==> src/rtl/fetch_pkg.sv <==
// Shared fetch types and widths.
//   XLEN          : address width
//   ILEN          : instruction width
//   fetch_state_t : fetch controller states
package fetch_pkg;
   localparam int unsigned XLEN = 64;
   localparam int unsigned ILEN = 32;

   typedef enum logic [2:0] {
      IDLE,
      REQ,
      WAIT,
      HOLD,
      DROP
   } fetch_state_t;
endpackage

==> src/rtl/fetch_npc_mux.sv <==
// Next-PC selection: trap over redirect over sequential +4, word aligned.
//   trap_valid/trap_pc         : exception redirect (highest priority)
//   redirect_valid/redirect_pc : branch/jump redirect
//   current_pc                 : PC register output
//   next_pc                    : selected, aligned next PC
module fetch_npc_mux
   import fetch_pkg::*;
(
   input  logic            trap_valid,
   input  logic [XLEN-1:0] trap_pc,
   input  logic            redirect_valid,
   input  logic [XLEN-1:0] redirect_pc,
   input  logic [XLEN-1:0] current_pc,
   output logic [XLEN-1:0] next_pc
);

   logic [XLEN-1:0] sel_pc;

   // Priority select, then clear the low two bits.
   always_comb begin
      if (trap_valid) begin
         sel_pc = trap_pc;
      end else if (redirect_valid) begin
         sel_pc = redirect_pc;
      end else begin
         sel_pc = current_pc + XLEN'(4);
      end
      next_pc = {sel_pc[XLEN-1:2], 2'b00};
   end

endmodule

==> src/rtl/fetch_ctrl.sv <==
// Instruction-fetch controller: sequences the PC register and the imem port,
// one outstanding request at a time, buffering under stall and dropping
// responses made stale by a redirect.
//   clk, rst                    : clock, synchronous active-high reset
//   stall                       : hazard stall (holds PC and delivered inst)
//   trap_valid/trap_pc          : trap redirect
//   redirect_valid/redirect_pc  : branch/jump redirect
//   current_pc / next_pc        : PC register output / input
//   waiting                     : PC register hold request
//   imem_req/addr/ready         : request channel
//   imem_rvalid/rdata           : response channel
//   inst_valid/inst/inst_pc     : instruction to IF/ID
module fetch_ctrl
   import fetch_pkg::*;
(
   input  logic            clk,
   input  logic            rst,
   input  logic            stall,
   input  logic            trap_valid,
   input  logic [XLEN-1:0] trap_pc,
   input  logic            redirect_valid,
   input  logic [XLEN-1:0] redirect_pc,
   input  logic [XLEN-1:0] current_pc,
   output logic [XLEN-1:0] next_pc,
   output logic            waiting,
   output logic            imem_req,
   output logic [XLEN-1:0] imem_addr,
   input  logic            imem_ready,
   input  logic            imem_rvalid,
   input  logic [ILEN-1:0] imem_rdata,
   output logic            inst_valid,
   output logic [ILEN-1:0] inst,
   output logic [XLEN-1:0] inst_pc
);

   fetch_state_t    state;
   fetch_state_t    state_nxt;
   logic [ILEN-1:0] hold_inst;
   logic [XLEN-1:0] hold_pc;
   logic            hold_load;
   logic            redir;

   assign redir = trap_valid | redirect_valid;

   fetch_npc_mux u_npc_mux (
      .trap_valid     (trap_valid),
      .trap_pc        (trap_pc),
      .redirect_valid (redirect_valid),
      .redirect_pc    (redirect_pc),
      .current_pc     (current_pc),
      .next_pc        (next_pc)
   );

   // State register and hold buffer.
   always_ff @(posedge clk) begin
      if (rst) begin
         state     <= IDLE;
         hold_inst <= '0;
         hold_pc   <= '0;
      end else begin
         state <= state_nxt;
         if (hold_load) begin
            hold_inst <= imem_rdata;
            hold_pc   <= current_pc;
         end
      end
   end

   // Next state and decoded outputs; inst/inst_pc show the hold buffer
   // except when a live response is passed straight through.
   always_comb begin
      state_nxt  = state;
      imem_req   = 1'b0;
      imem_addr  = current_pc;
      waiting    = 1'b1;
      inst_valid = 1'b0;
      inst       = hold_inst;
      inst_pc    = hold_pc;
      hold_load  = 1'b0;

      unique case (state)
         IDLE: state_nxt = REQ;
         REQ: begin
            imem_req = 1'b1;
            // A redirect in the accept cycle makes the accepted address stale.
            if (imem_ready) begin
               state_nxt = redir ? DROP : WAIT;
            end
         end
         WAIT: begin
            if (imem_rvalid) begin
               if (redir) begin
                  state_nxt = REQ;
               end else begin
                  inst_valid = 1'b1;
                  inst       = imem_rdata;
                  inst_pc    = current_pc;
                  if (stall) begin
                     hold_load = 1'b1;
                     state_nxt = HOLD;
                  end else begin
                     waiting   = 1'b0;
                     state_nxt = REQ;
                  end
               end
            end else if (redir) begin
               state_nxt = DROP;
            end
         end
         HOLD: begin
            waiting = 1'b0;
            if (redir) begin
               state_nxt = REQ;
            end else begin
               inst_valid = 1'b1;
               if (!stall) begin
                  state_nxt = REQ;
               end
            end
         end
         DROP: begin
            if (imem_rvalid) begin
               state_nxt = REQ;
            end
         end
         default: state_nxt = IDLE;
      endcase

      // A redirect always lets the PC register load the new target.
      if (redir) begin
         waiting = 1'b0;
      end
   end

endmodule

==> config.mk <==
export PLATFORM = asap7
export DESIGN_NAME = fetch_ctrl
export DESIGN_NICKNAME = d
export VERILOG_FILES = /design/src/rtl/fetch_pkg.sv /design/src/rtl/fetch_npc_mux.sv /design/src/rtl/fetch_ctrl.sv
export SDC_FILE = /design/constraint.sdc
export NUM_CORES = 1
export LEC_CHECK = 0
export ABC_AREA = 1
export BUFFER_PORTS_ARGS = -buffer_cell BUFx2_ASAP7_75t_R
export CAP_MARGIN = 30
export CORE_MARGIN = 3
export CORE_UTILIZATION = 26
export CORNER = WC
export CTS_CLUSTER_DIAMETER = 15
export DETAILED_ROUTE_END_ITERATION = 7
export GPL_TIMING_DRIVEN = 0
export SYNTH_ARGS = -nofsm -noshare
export SYNTH_HDL_FRONTEND = slang
export SYNTH_SLANG_ARGS = --single-unit
==> constraint.sdc <==
# times in ps, capacitances in fF
create_clock -name clk -period 470 [get_ports clk]
set_input_delay 70.5 -clock clk [delete_from_list [all_inputs] [get_ports clk]]
set_output_delay 70.5 -clock clk [all_outputs]
set_load 2 [all_outputs]
# == Yosys cells after proc, flatten, opt, wreduce, memory -nomap -nowiden ==
# Cells that the tools add are included.
# totals
inputBits,231
output_inout_bits,227
elab_cells,44
ff_bits,99
# classes
n_bitwise,1
n_reduce_logical,2
n_addsub,1
eq_ne,8
mux,29
# op_table
operator,count
64-bit two-way mux,5
32-bit two-way mux,3
"64-bit by 3-bit adder with 64-bit output, second input constant",1
3-bit two-way mux,7
3-bit one-hot mux with 5 select lines,1
1-bit two-way mux,9
"3-bit by 2-bit equality test with 1-bit output, second input constant",2
"3-bit != test, second input constant",2
2-bit two-way mux,2
"2-bit != test, second input constant",2
1-bit one-hot mux with 2 select lines,2
4-bit AND reduction,1
"3-bit by 1-bit equality test with 1-bit output, second input constant",1
"3-bit equality test, second input constant",1
3-bit logical NOT,1
1-bit bitwise OR,1

# == Longest topological paths before layout ==
# Gate-level depths: netlist of run 1.
# depth
word_depth,4
mapped_depth,10
mapped_depth_nobuf,9

# == Hierarchy ==
# A second synthesis of run 1 with hierarchy kept.
# unflattened
cells_unflattened,1313
hier_area_um2,149.387
# modules_own_cells
mod,seq_area_each_um2,n_inst,area_per_inst_um2,cells_each
fetch_ctrl,28.868,1,84.302,643
fetch_npc_mux,0.000,1,65.085,670

# == Worst setup path after synthesis of run 1 ==
# No wires, ideal clock.
# synth_path
path_type,reg2out
startpoint,reg state[1]
endpoint,out inst[0]
path_stages_with_launch,8
t_arrival_ps,373.3
setup_slack_ps,26.2
required_time_ps,399.5
n_path_buf,2
path_cell_list,DFFHQNx1 -> INVx2 -> AND4x1 -> AND2x4 -> BUFx2 -> BUFx2 -> NOR2x1 -> AO21x1
# synth_via
elab_chain_cells,2
# synth_lines
element,line,source
from (decl),fetch_ctrl.sv:36,fetch_state_t state;
from (signal assigned),fetch_ctrl.sv:61,state <= state_nxt;
3-bit by 2-bit equality test with 1-bit output,fetch_ctrl.sv:81,unique case (state)
32-bit two-way mux,fetch_ctrl.sv:81,
to (decl),fetch_ctrl.sv:32,"output logic [ILEN-1:0] inst,"
# No other way between the ends.

# == Worst setup path in the final report of run 1 ==
# layout_path
startpoint,reg state[1]
endpoint,out inst[26]
# The elaborated chain is that of the path after synthesis.

==> results of run 1 <==
## final timing paths
check                                           start  slack [ps]                  endpoint
worst max-delay path            state[1]$_SDFFE_PP0P_         -66                  inst[26]
worst min-delay path                              rst          23     state[2]$_SDFFE_PP0P_
worst max register to register  state[1]$_SDFFE_PP0P_          12  hold_pc[26]$_SDFFE_PP0P_
worst min register to register  state[2]$_SDFFE_PP0P_         145     state[2]$_SDFFE_PP0P_
## logic make-up (layout without fill, tap and decap cells)
group	Yosys count	in the layout	share of synthesized area, %
simple gates	585	585	35.7
other cells	1	2	0.0293
buf+inv	310	872	14.2
xor+xnor	20	20	2.16
flops	99	99	19.4
compound gates	398	398	28.6
## cell usage after synthesis, types with 3 or more instances
cell type	n
NOR3x1	3
XOR2x2	9
XNOR2x2	10
OAI21x1	110
INVx1	60
OR2x2	8
OR3x1	4
OA211x2	100
AND2x2	18
AOI21x1	34
DFFHQNx1	99
OAI22x1	4
NAND3x1	6
NOR2x2	6
AO22x1	5
NAND2x2	16
OA21x2	4
BUFx2	232
NAND2x1	291
NOR2x1	226
BUFx3	14
AO21x1	139
## flip-flops by register name (all words and copies together) (netlist names)
| name | count |
|---|---|
| hold_inst | 32 |
| hold_pc | 64 |
| state | 3 |
## worst max-delay path, cell delays in order (launching register included)
cell      delay, ps
DFFHQNx1         95
INVx2            20
AND4x1           52
AND2x4           43
BUFx6f           40
BUFx12f          35
NOR2x1           16
AO21x1           36
BUFx2            36
## placed cells by master, fill, tap and decap left out, types with 10 or more instances in the layout
cell type    n
NOR2x2      45
AO21x1     139
NAND2x2     93
NOR2x1     187
BUFx3      175
BUFx12f     28
BUFx4f      17
AND2x2      16
DFFHQNx1    99
BUFx2      531
OAI21x1    110
AOI21x1     34
OA211x2    100
INVx1       55
NAND2x1    214
XNOR2x2     10
BUFx6f      42
## metal layers
layer  part of all wire, %  routed length [um]
M7                       0                   0
M6                       0                   0
M5                     8.3                 545
M4                      16                1030
M3                      41                2710
M2                      35                2300
## per-stage QoR
stage                     hold WS [ps]  total power, mW
after floorplan                   61.8            0.324
after global placement            94.7            0.409
after detailed placement          95.5            0.410
after CTS                         19.0            0.577
after global routing              18.3            0.601
final                             22.7            0.581
## power groups by stage
| stage | Combinational [mW] | Sequential [mW] | Clock [mW] |
|---|---|---|---|
| finish | 0.227 | 0.204 | 0.150 |
| floorplan | 0.111 | 0.213 | 0 |
| global route | 0.238 | 0.204 | 0.158 |
| detailed placement | 0.197 | 0.213 | 0 |
| global placement | 0.196 | 0.213 | 0 |
| CTS | 0.220 | 0.204 | 0.152 |
## cell type report
class / instances / area [um^2] / area share [%]
multi-input combinational: 1003 / 106 / 49.1
timing repair buffer: 546 / 46.7 / 21.6
sequential: 99 / 28.9 / 13.4
buffer: 249 / 23.0 / 10.6
tap: 174 / 5.07 / 2.35
inverter: 61 / 2.76 / 1.27
clock inverter: 7 / 1.94 / 0.897
clock buffer: 9 / 1.57 / 0.728
tie: 2 / 0.0875 / 0.0405
## repair_timing
action / CTS / global route
hold endpoints to repair: 1 / 0
cloned: 1 / 1
setup buffers: 74 / 27
hold buffers: 1 / 0
pin swaps: 128 / 130
resized for setup: 318 / 156
setup endpoints to repair: 151 / 231
==> reports/metrics.cfg, run 1 <==
[timing]
hold_viol_final = 0
finalCritPeriodShare_pct = 114
rsz0062_at_grt = yes
finalSetupTns_ps = -6728
skew_ps = 6.09
report.final.slew_viol_count = 0
setup_viol = 148
worst_pin_slew_ps = 118
timing.final.ws_setup_ps = -66.4
clock.fmax_mhz = 1860
timing.max_slew.rel_slack_pct = 63.2
fin_crit_ps = 536

[global_route]
grt_pass1_wl_um = 9080
grt.total_usage_pct = 8.53
gr-total-overflow = 0
use_m4_pct = 6.17
grt_pass1_vias = 13800
use_m3_pct = 15.0
grt_util_m2_pct = 16.7
grt_max_degree = 21
busiest_layer = M2

[die]
start_util_pct = 26.5
floorplan.core_area_um2 = 562
die_y_um = 30.0
num_rows = 87
die_area_um2 = 897
die_w_um = 30.0
ios = 458

[detailed_routing]
vias_per_cell = 6.73
drcViolationCount = 0
first_pass_iters = 4
drt-initial-drc-count = 166
drt-total-wl_um = 6580
vias = 14500
ant_nets = 0
wire_per_inst_um = 3.06

[cells_and_area]
nNetsFinal = 2202
layout-drive-gt1-share_pct = 56.1
synthToLayoutAreaGrowth_pct = 44.9
instances_no_fill = 2150
fill_cells = 2806
fin_area_um2 = 216
diodes = 0
fin_util_pct = 38.5

[power]
p_int_uw = 370
pwr-share-clk_pct = 25.8
switching_power_uw = 208
combPwrFrac_pct = 39.0
p_per_area_nw_per_um2 = 2690
p_sw_share_pct = 35.8
leakagePower_nw = 3310
ir_drop_v = 0.00114
seqPwrFrac_pct = 35.2

[synth]
ys_top_cells_by_area = DFFHQNx1 19%, NAND2x1 17%, NOR2x1 13%
yosysWarnings = 1
syn-cell-area_um2 = 149
synth-seq-cells = 99
synthFlopType = DFFHQNx1
yosysSeqAreaShare_pct = 19.4
syn-instance-count = 1413
synth_area_per_cell_um2 = 0.106
async_flop_share_pct = 0
yosysUniqueCellTypes = 35
synth_top_cell_area_share_pct = 19.4
synth_top_cell_by_area = DFFHQNx1

[clock_tree]
clkTransAtPathRegs_ps = 34
clock-sinks = 99
cts_buffer_depth = 2
insertion_delay_ps = 87
cts_tree = done
cts_max_level = 3
cts-root-buf = BUFx8
cts_made_buffers = 9

[critical_path]
crit_arrival_ps = 466
cp-end-kind = output pin
worst-r2r-cell-count = 10
critPathKind = reg -> out
worstPathRequired_ps = 400
crit_fanout = 10
crit_path_start_kind = flip-flop

[place]
post-place-ws_ps = -97.7
placed_cells = 2033
dp_hpwl_um = 5600
gp_congestion = 0.592
dpl_cell_area_um2 = 187
io_buffers = 445

[run_status]
violations = setup timing
status = complete, but fails checks

[min_path]
min_delay_path_depth = 3
min_path_type = in -> reg

[run]
max_cap_viol_count = 0

Note: power is estimated with default switching activity, not from simulation.
==> inputs of run 2 (changes only) <==
Settings changed: ABC_CLOCK_PERIOD_IN_PS set to 470, PLACE_DENSITY_LB_ADDON set to 0.25.
==> reports/metrics.cfg, run 2 (synthesis results as in run 1) <==
[cells_and_area]
mostFrequentLayoutCell = BUFx2
nNetsFinal = 2221  ; +0.86%
synthToLayoutAreaGrowth_pct = 49.2
largest_register_ffs = 64  ; unchanged
diodes = 0  ; unchanged
layout-drive-gt1-share_pct = 57.3  ; +1.2 points
top_regs = hold_pc x64, hold_inst x32, state x3
mostFrequentLayoutCells = 521 x BUFx2, 215 x NAND2x1, 187 x BUFx3, 172 x NOR2x1, 139 x AO21x1
fin_area_um2 = 223  ; +2.9%
regMostFlops = hold_pc

[clock_tree]
cts-root-buf = BUFx8
cts_made_buffers = 9  ; unchanged
cts_buffer_depth = 2  ; unchanged
clkTransAtPathRegs_ps = 34  ; about the same
clock-sinks = 99  ; unchanged
cts_tree = done
insertion_delay_ps = 88  ; about the same
cts_max_level = 3  ; unchanged

[die]
ios = 458  ; unchanged
start_util_pct = 26.5  ; unchanged
die_area_um2 = 897  ; unchanged
die_y_um = 30.0  ; unchanged
floorplan.core_area_um2 = 562  ; unchanged
num_rows = 87  ; unchanged
die_w_um = 30.0  ; unchanged

[timing]
setup_viol = 143  ; -3.4%
worst_pin_slew_ps = 117  ; -0.756 ps
clock.fmax_mhz = 1870  ; +0.22%
timing.final.ws_setup_ps = -65.2  ; +1.19 ps
finalSetupTns_ps = -6443  ; +285 ps
fin_crit_ps = 535  ; -1.19 ps
skew_ps = 7.02  ; +0.932 ps
hold_viol_final = 0  ; unchanged
report.final.slew_viol_count = 0  ; unchanged
timing.max_slew.rel_slack_pct = 63.5  ; +0.24 points
finalCritPeriodShare_pct = 114  ; -0.25 points
rsz0062_at_grt = yes

[global_route]
busiest_layer = M2
grt_pass1_vias = 13800  ; -0.46%
use_m3_pct = 14.9  ; -0.098 points
use_m4_pct = 6.18  ; +0.0085 points
grt_util_m2_pct = 17.5  ; +0.78 points
gr-total-overflow = 0  ; unchanged
grt_max_degree = 22  ; +4.8%
grt.total_usage_pct = 8.67  ; +0.14 points
grt_pass1_wl_um = 9190  ; +1.3%

[power]
ir_drop_v = 0.00143  ; +25%
p_per_area_nw_per_um2 = 2670  ; -0.69%
leakagePower_nw = 3530  ; +6.5%

[place]
io_buffers = 445  ; unchanged
gp_congestion = 0.597  ; +0.78%
dpl_cell_area_um2 = 187  ; unchanged
dp_hpwl_um = 5570  ; -0.55%
post-place-ws_ps = -93.7  ; +3.91 ps

[detailed_routing]
first_pass_iters = 4  ; unchanged
drt-total-wl_um = 6710  ; +2.0%
drt-initial-drc-count = 236  ; +42%
vias = 14700  ; +1.4%
ant_nets = 0  ; unchanged
vias_per_cell = 6.76  ; +0.53%
drcViolationCount = 0  ; unchanged
wire_per_inst_um = 3.09  ; +1.1%

[critical_path]
worst-r2r-cell-count = 10  ; unchanged
cp-end-kind = output pin
r2r_setup_slack_ps = 10  ; -2 ps
r2r-start = state[1]$_SDFFE_PP0P_
worstPathRequired_ps = 400  ; about the same
critPathKind = reg -> out
crit_arrival_ps = 465  ; about the same
crit_fanout = 7  ; -3
r2r-end = hold_pc[42]$_SDFFE_PP0P_
crit_path_start_kind = flip-flop

[min_path]
min_delay_path_depth = 3  ; unchanged
hp-start = rst
min_path_type = in -> reg
worst_hold_path.endpoint = state[2]$_SDFFE_PP0P_

[run_status]
status = complete, but fails checks
violations = setup timing

[run]
max_cap_viol_count = 0  ; unchanged

run 2: changes by cell type in the layout (fill, tap and decap cells not counted), sizes merged:
cell,previous run,this run
BUF,804,823
CKINVDC,5,6
INV,63,62
run 2: final cells by class:
cell class,count,area [um^2]
Clock buffer,9,1.57
Timing Repair Buffer,565,51.7
Sequential cell,99,28.9
Fill cell,2901,339
Buffer,249,23.3
Clock inverter,7,2.14
Tie cell,2,0.0875
Tap cell,174,5.07
Inverter,61,2.76
Multi-Input combinational cell,1003,107
run 2: worst max path at each step:
| stage | from | end | slack [ps] |
|---|---|---|---|
| CTS | state[1]$_SDFFE_PP0P_ | inst_pc[27] | -68 |
| finish | state[1]$_SDFFE_PP0P_ | inst_pc[26] | -65 |
| floorplan | state[1]$_SDFFE_PP0P_ | inst[0] | 26 |
| global route | state[1]$_SDFFE_PP0P_ | inst_pc[54] | -87 |
| global placement | current_pc[2] | next_pc[34] | -93 |
| detailed placement | current_pc[2] | next_pc[34] | -94 |
run 2: timing repair:
| item | CTS | global route |
|---|---|---|
| pin swaps | 159 | 122 |
| hold endpoints to repair | 1 | 0 |
| hold buffers | 1 | 0 |
| cloned | 4 | 7 |
| setup buffers | 87 | 26 |
| resized for setup | 417 | 138 |
| endpoints found under the setup margin | 151 | 235 |
run 2: worst max-delay path, stage by stage, from the launching register on:
cell and delay, ps:
DFFHQNx1 91, INVx2 20, AND4x1 52, AND2x4 45, BUFx12f 38, BUFx6f 38, NOR2x1 16, AO21x1 35
BUFx3 31
run 2: per-stage QoR:
| step | power, mW | util [%] | hold WS (ps) | cells |
|---|---|---|---|---|
| CTS | 0.591 | 38.2 | 14.9 | 2141 |
| finish | 0.594 | 39.6 | 20.8 | 2169 |
| global route | 0.615 | 39.6 | 13.8 | 2169 |
| detailed placement | 0.410 | 33.2 | 94.2 | 2033 |
| floorplan | 0.324 | - | 61.8 | 1414 |
| global placement | 0.409 | 33.2 | 94.1 | 2033 |
run 2: per-layer routing:
metal  wire length (um)  up-vias  part of all wire (%)
M7                    0        -                     0
M6                    0        0                     0
M5                  553        4                   8.2
M4                 1010      282                    15
M3                 2710      918                    40
M2                 2440     7849                    36
M1                    -     5611                     -
run 2: where the power goes:
group	internal, mW	total, mW	switching, mW	leakage [nW]
clock	0.0627	0.153	0.0904	47.8
sequential	0.202	0.204	0.00243	249
combinational	0.114	0.237	0.119	3230
total	0.378	0.594	0.212	3530
==> inputs of run 3 (changes only) <==
Settings changed: ABC_CLOCK_PERIOD_IN_PS 470 to 570.
Clock period 470 ps to 570 ps, I/O delays scaled along.
==> reports/metrics.cfg, run 3 (synthesis results as in run 1) <==
[clock_tree]
clock-sinks = 99  ; unchanged
cts-root-buf = BUFx8
cts_buffer_depth = 2  ; unchanged
cts_tree = done
cts_made_buffers = 9  ; unchanged
cts_max_level = 3  ; unchanged
insertion_delay_ps = 88  ; about the same
clkTransAtPathRegs_ps = 35  ; about the same

[detailed_routing]
vias = 14100  ; -3.6%
wire_per_inst_um = 3.11  ; +0.63%
wl_m3_um = 2520  ; -7.0%
ant_nets = 0  ; unchanged
drt-total-wl_um = 6470  ; -3.6%
drt-initial-drc-count = 218  ; -7.6%
first_pass_iters = 4  ; unchanged
routedLengthm2_um = 2370  ; -3.1%
vias_per_cell = 6.81  ; +0.71%
drcViolationCount = 0  ; unchanged
wl_m4_um = 1020  ; +1.4%

[cells_and_area]
instances_no_fill = 2077  ; -4.2%
mostFrequentLayoutCells = 632 x BUFx2, 275 x NAND2x1, 216 x NOR2x1, 139 x AO21x1, 110 x OAI21x1
largest_register_ffs = 64  ; unchanged
mostFrequentLayoutCell = BUFx2
top_regs = hold_pc x64, hold_inst x32, state x3
layout-drive-gt1-share_pct = 49.3  ; -8.0 points
diodes = 0  ; unchanged
fin_area_um2 = 197  ; -11%
nNetsFinal = 2129  ; -4.1%
regMostFlops = hold_pc
synthToLayoutAreaGrowth_pct = 32.3
fill_cells = 2915  ; +0.48%

[timing]
hold_viol_final = 0  ; unchanged
fin_crit_ps = 558
rsz0062_at_grt = yes
clock.fmax_mhz = 1790
skew_ps = 6.85  ; -0.170 ps
setup_viol = 0  ; -100%
worst_pin_slew_ps = 130  ; +13.1 ps
finalCritPeriodShare_pct = 97.9
report.final.slew_viol_count = 0  ; unchanged
timing.max_slew.rel_slack_pct = 59.4  ; -4.1 points

[place]
dpl_cell_area_um2 = 187  ; unchanged
io_buffers = 445  ; unchanged
dp_hpwl_um = 5570  ; unchanged
gp_congestion = 0.597  ; unchanged
placed_cells = 2033  ; unchanged

[global_route]
grt.total_usage_pct = 8.35  ; -0.31 points
grt_pass1_vias = 13200  ; -4.4%
gr-total-overflow = 0  ; unchanged
use_m4_pct = 6.27  ; +0.094 points
grt_util_m2_pct = 17.1  ; -0.46 points
grt_pass1_wl_um = 8840  ; -3.9%
busiest_layer = M2
use_m3_pct = 13.8  ; -1.1 points
grt_max_degree = 22  ; unchanged

[critical_path]
crit_path_start_kind = primary input
critPathKind = in -> out
r2r_setup_slack_ps = 85  ; +75 ps
cp-end-kind = output pin
worst-r2r-cell-count = 9  ; -1
crit_arrival_ps = 473  ; +8 ps
crit_fanout = 7  ; unchanged
r2r-start = state[1]$_SDFFE_PP0P_
r2r-end = hold_pc[26]$_SDFFE_PP0P_
worstPathRequired_ps = 485  ; +85 ps

[min_path]
hp-start = rst
min_delay_path_depth = 2  ; -1
worst_hold_path.endpoint = state[2]$_SDFFE_PP0P_
min_path_type = in -> reg

[die]
die_y_um = 30.0  ; unchanged
die_area_um2 = 897  ; unchanged
start_util_pct = 26.5  ; unchanged
die_w_um = 30.0  ; unchanged
ios = 458  ; unchanged
floorplan.core_area_um2 = 562  ; unchanged
num_rows = 87  ; unchanged

[power]
p_per_area_nw_per_um2 = 2340  ; -12%
leakagePower_nw = 2830  ; -20%
ir_drop_v = 0.00118  ; -17%

[run]
max_cap_viol_count = 0  ; unchanged

[run_status]
status = completed

[run 3: how the worst max path moves through the flow]
stage / startpoint / endpoint / slack (ps)
floorplan: current_pc[10] / next_pc[39] / 100
global placement: current_pc[2] / next_pc[34] / -23
detailed placement: current_pc[2] / next_pc[34] / -24
CTS: current_pc[17] / next_pc[44] / -3
global route: state[1]$_SDFFE_PP0P_ / inst[25] / -11
finish: current_pc[29] / next_pc[34] / 12
[run 3: timing repair]
item / 4_1_cts / 5_1_grt
setup buffers: 14 / 13
cloned: 0 / 1
hold buffers: 0 / 0
resized for setup: 73 / 63
endpoints found under the setup margin: 111 / 120
pin swaps: 13 / 33
[run 3: critical path, cell delays in order]
cell,delay [ps]
BUFx2,45
NAND2x1,38
NOR2x1,37
NAND2x1,48
NOR2x1,49
NAND2x2,32
XNOR2x2,60
NOR2x1,21
OAI21x1,17
BUFx2,36
[run 3: area by class of cell]
cell class | count | area (um^2) | share of cell area, %
tie cells | 2 | 0.0875 | 0.0443
multi-input cells | 1003 | 101 | 51.0
plain buffers | 249 | 20.6 | 10.4
inverters | 61 | 2.68 | 1.36
clock inverters | 7 | 2.14 | 1.09
clock buffers | 9 | 1.57 | 0.798
repair buffers | 473 | 35.7 | 18.1
well taps | 174 | 5.07 | 2.57
flip-flops and latches | 99 | 28.9 | 14.6
[run 3: where the power goes]
part / internal (mW) / switching (mW) / leakage (nW)
registers: 0.166 / 0.00222 / 249
logic: 0.0748 / 0.0902 / 2530
clock network: 0.0517 / 0.0745 / 47.8
[run 3: layer usage]
layer	share of wire, %	vias up
M1	-	5428
M2	37	7489
M3	39	933
M4	16	288
M5	8.7	4
M6	0	0
M7	0	-
[run 3: per-stage QoR]
step | hold WS (ps) | setup WS, ps | TNS [ps] | power [mW] | utilization (%)
6_report | 10.3 | 11.7 | 0 | 0.462 | 35.1
5_1_grt | 3.51 | -11.3 | -606 | 0.480 | 35.1
4_1_cts | 4.15 | -2.76 | -3.80 | 0.464 | 34.5
3_5_place_dp | 109 | -23.7 | -162 | 0.339 | 33.2
3_3_place_gp | 109 | -23.0 | -141 | 0.338 | 33.2
2_1_floorplan | 76.8 | 100 | 0 | 0.268 | -
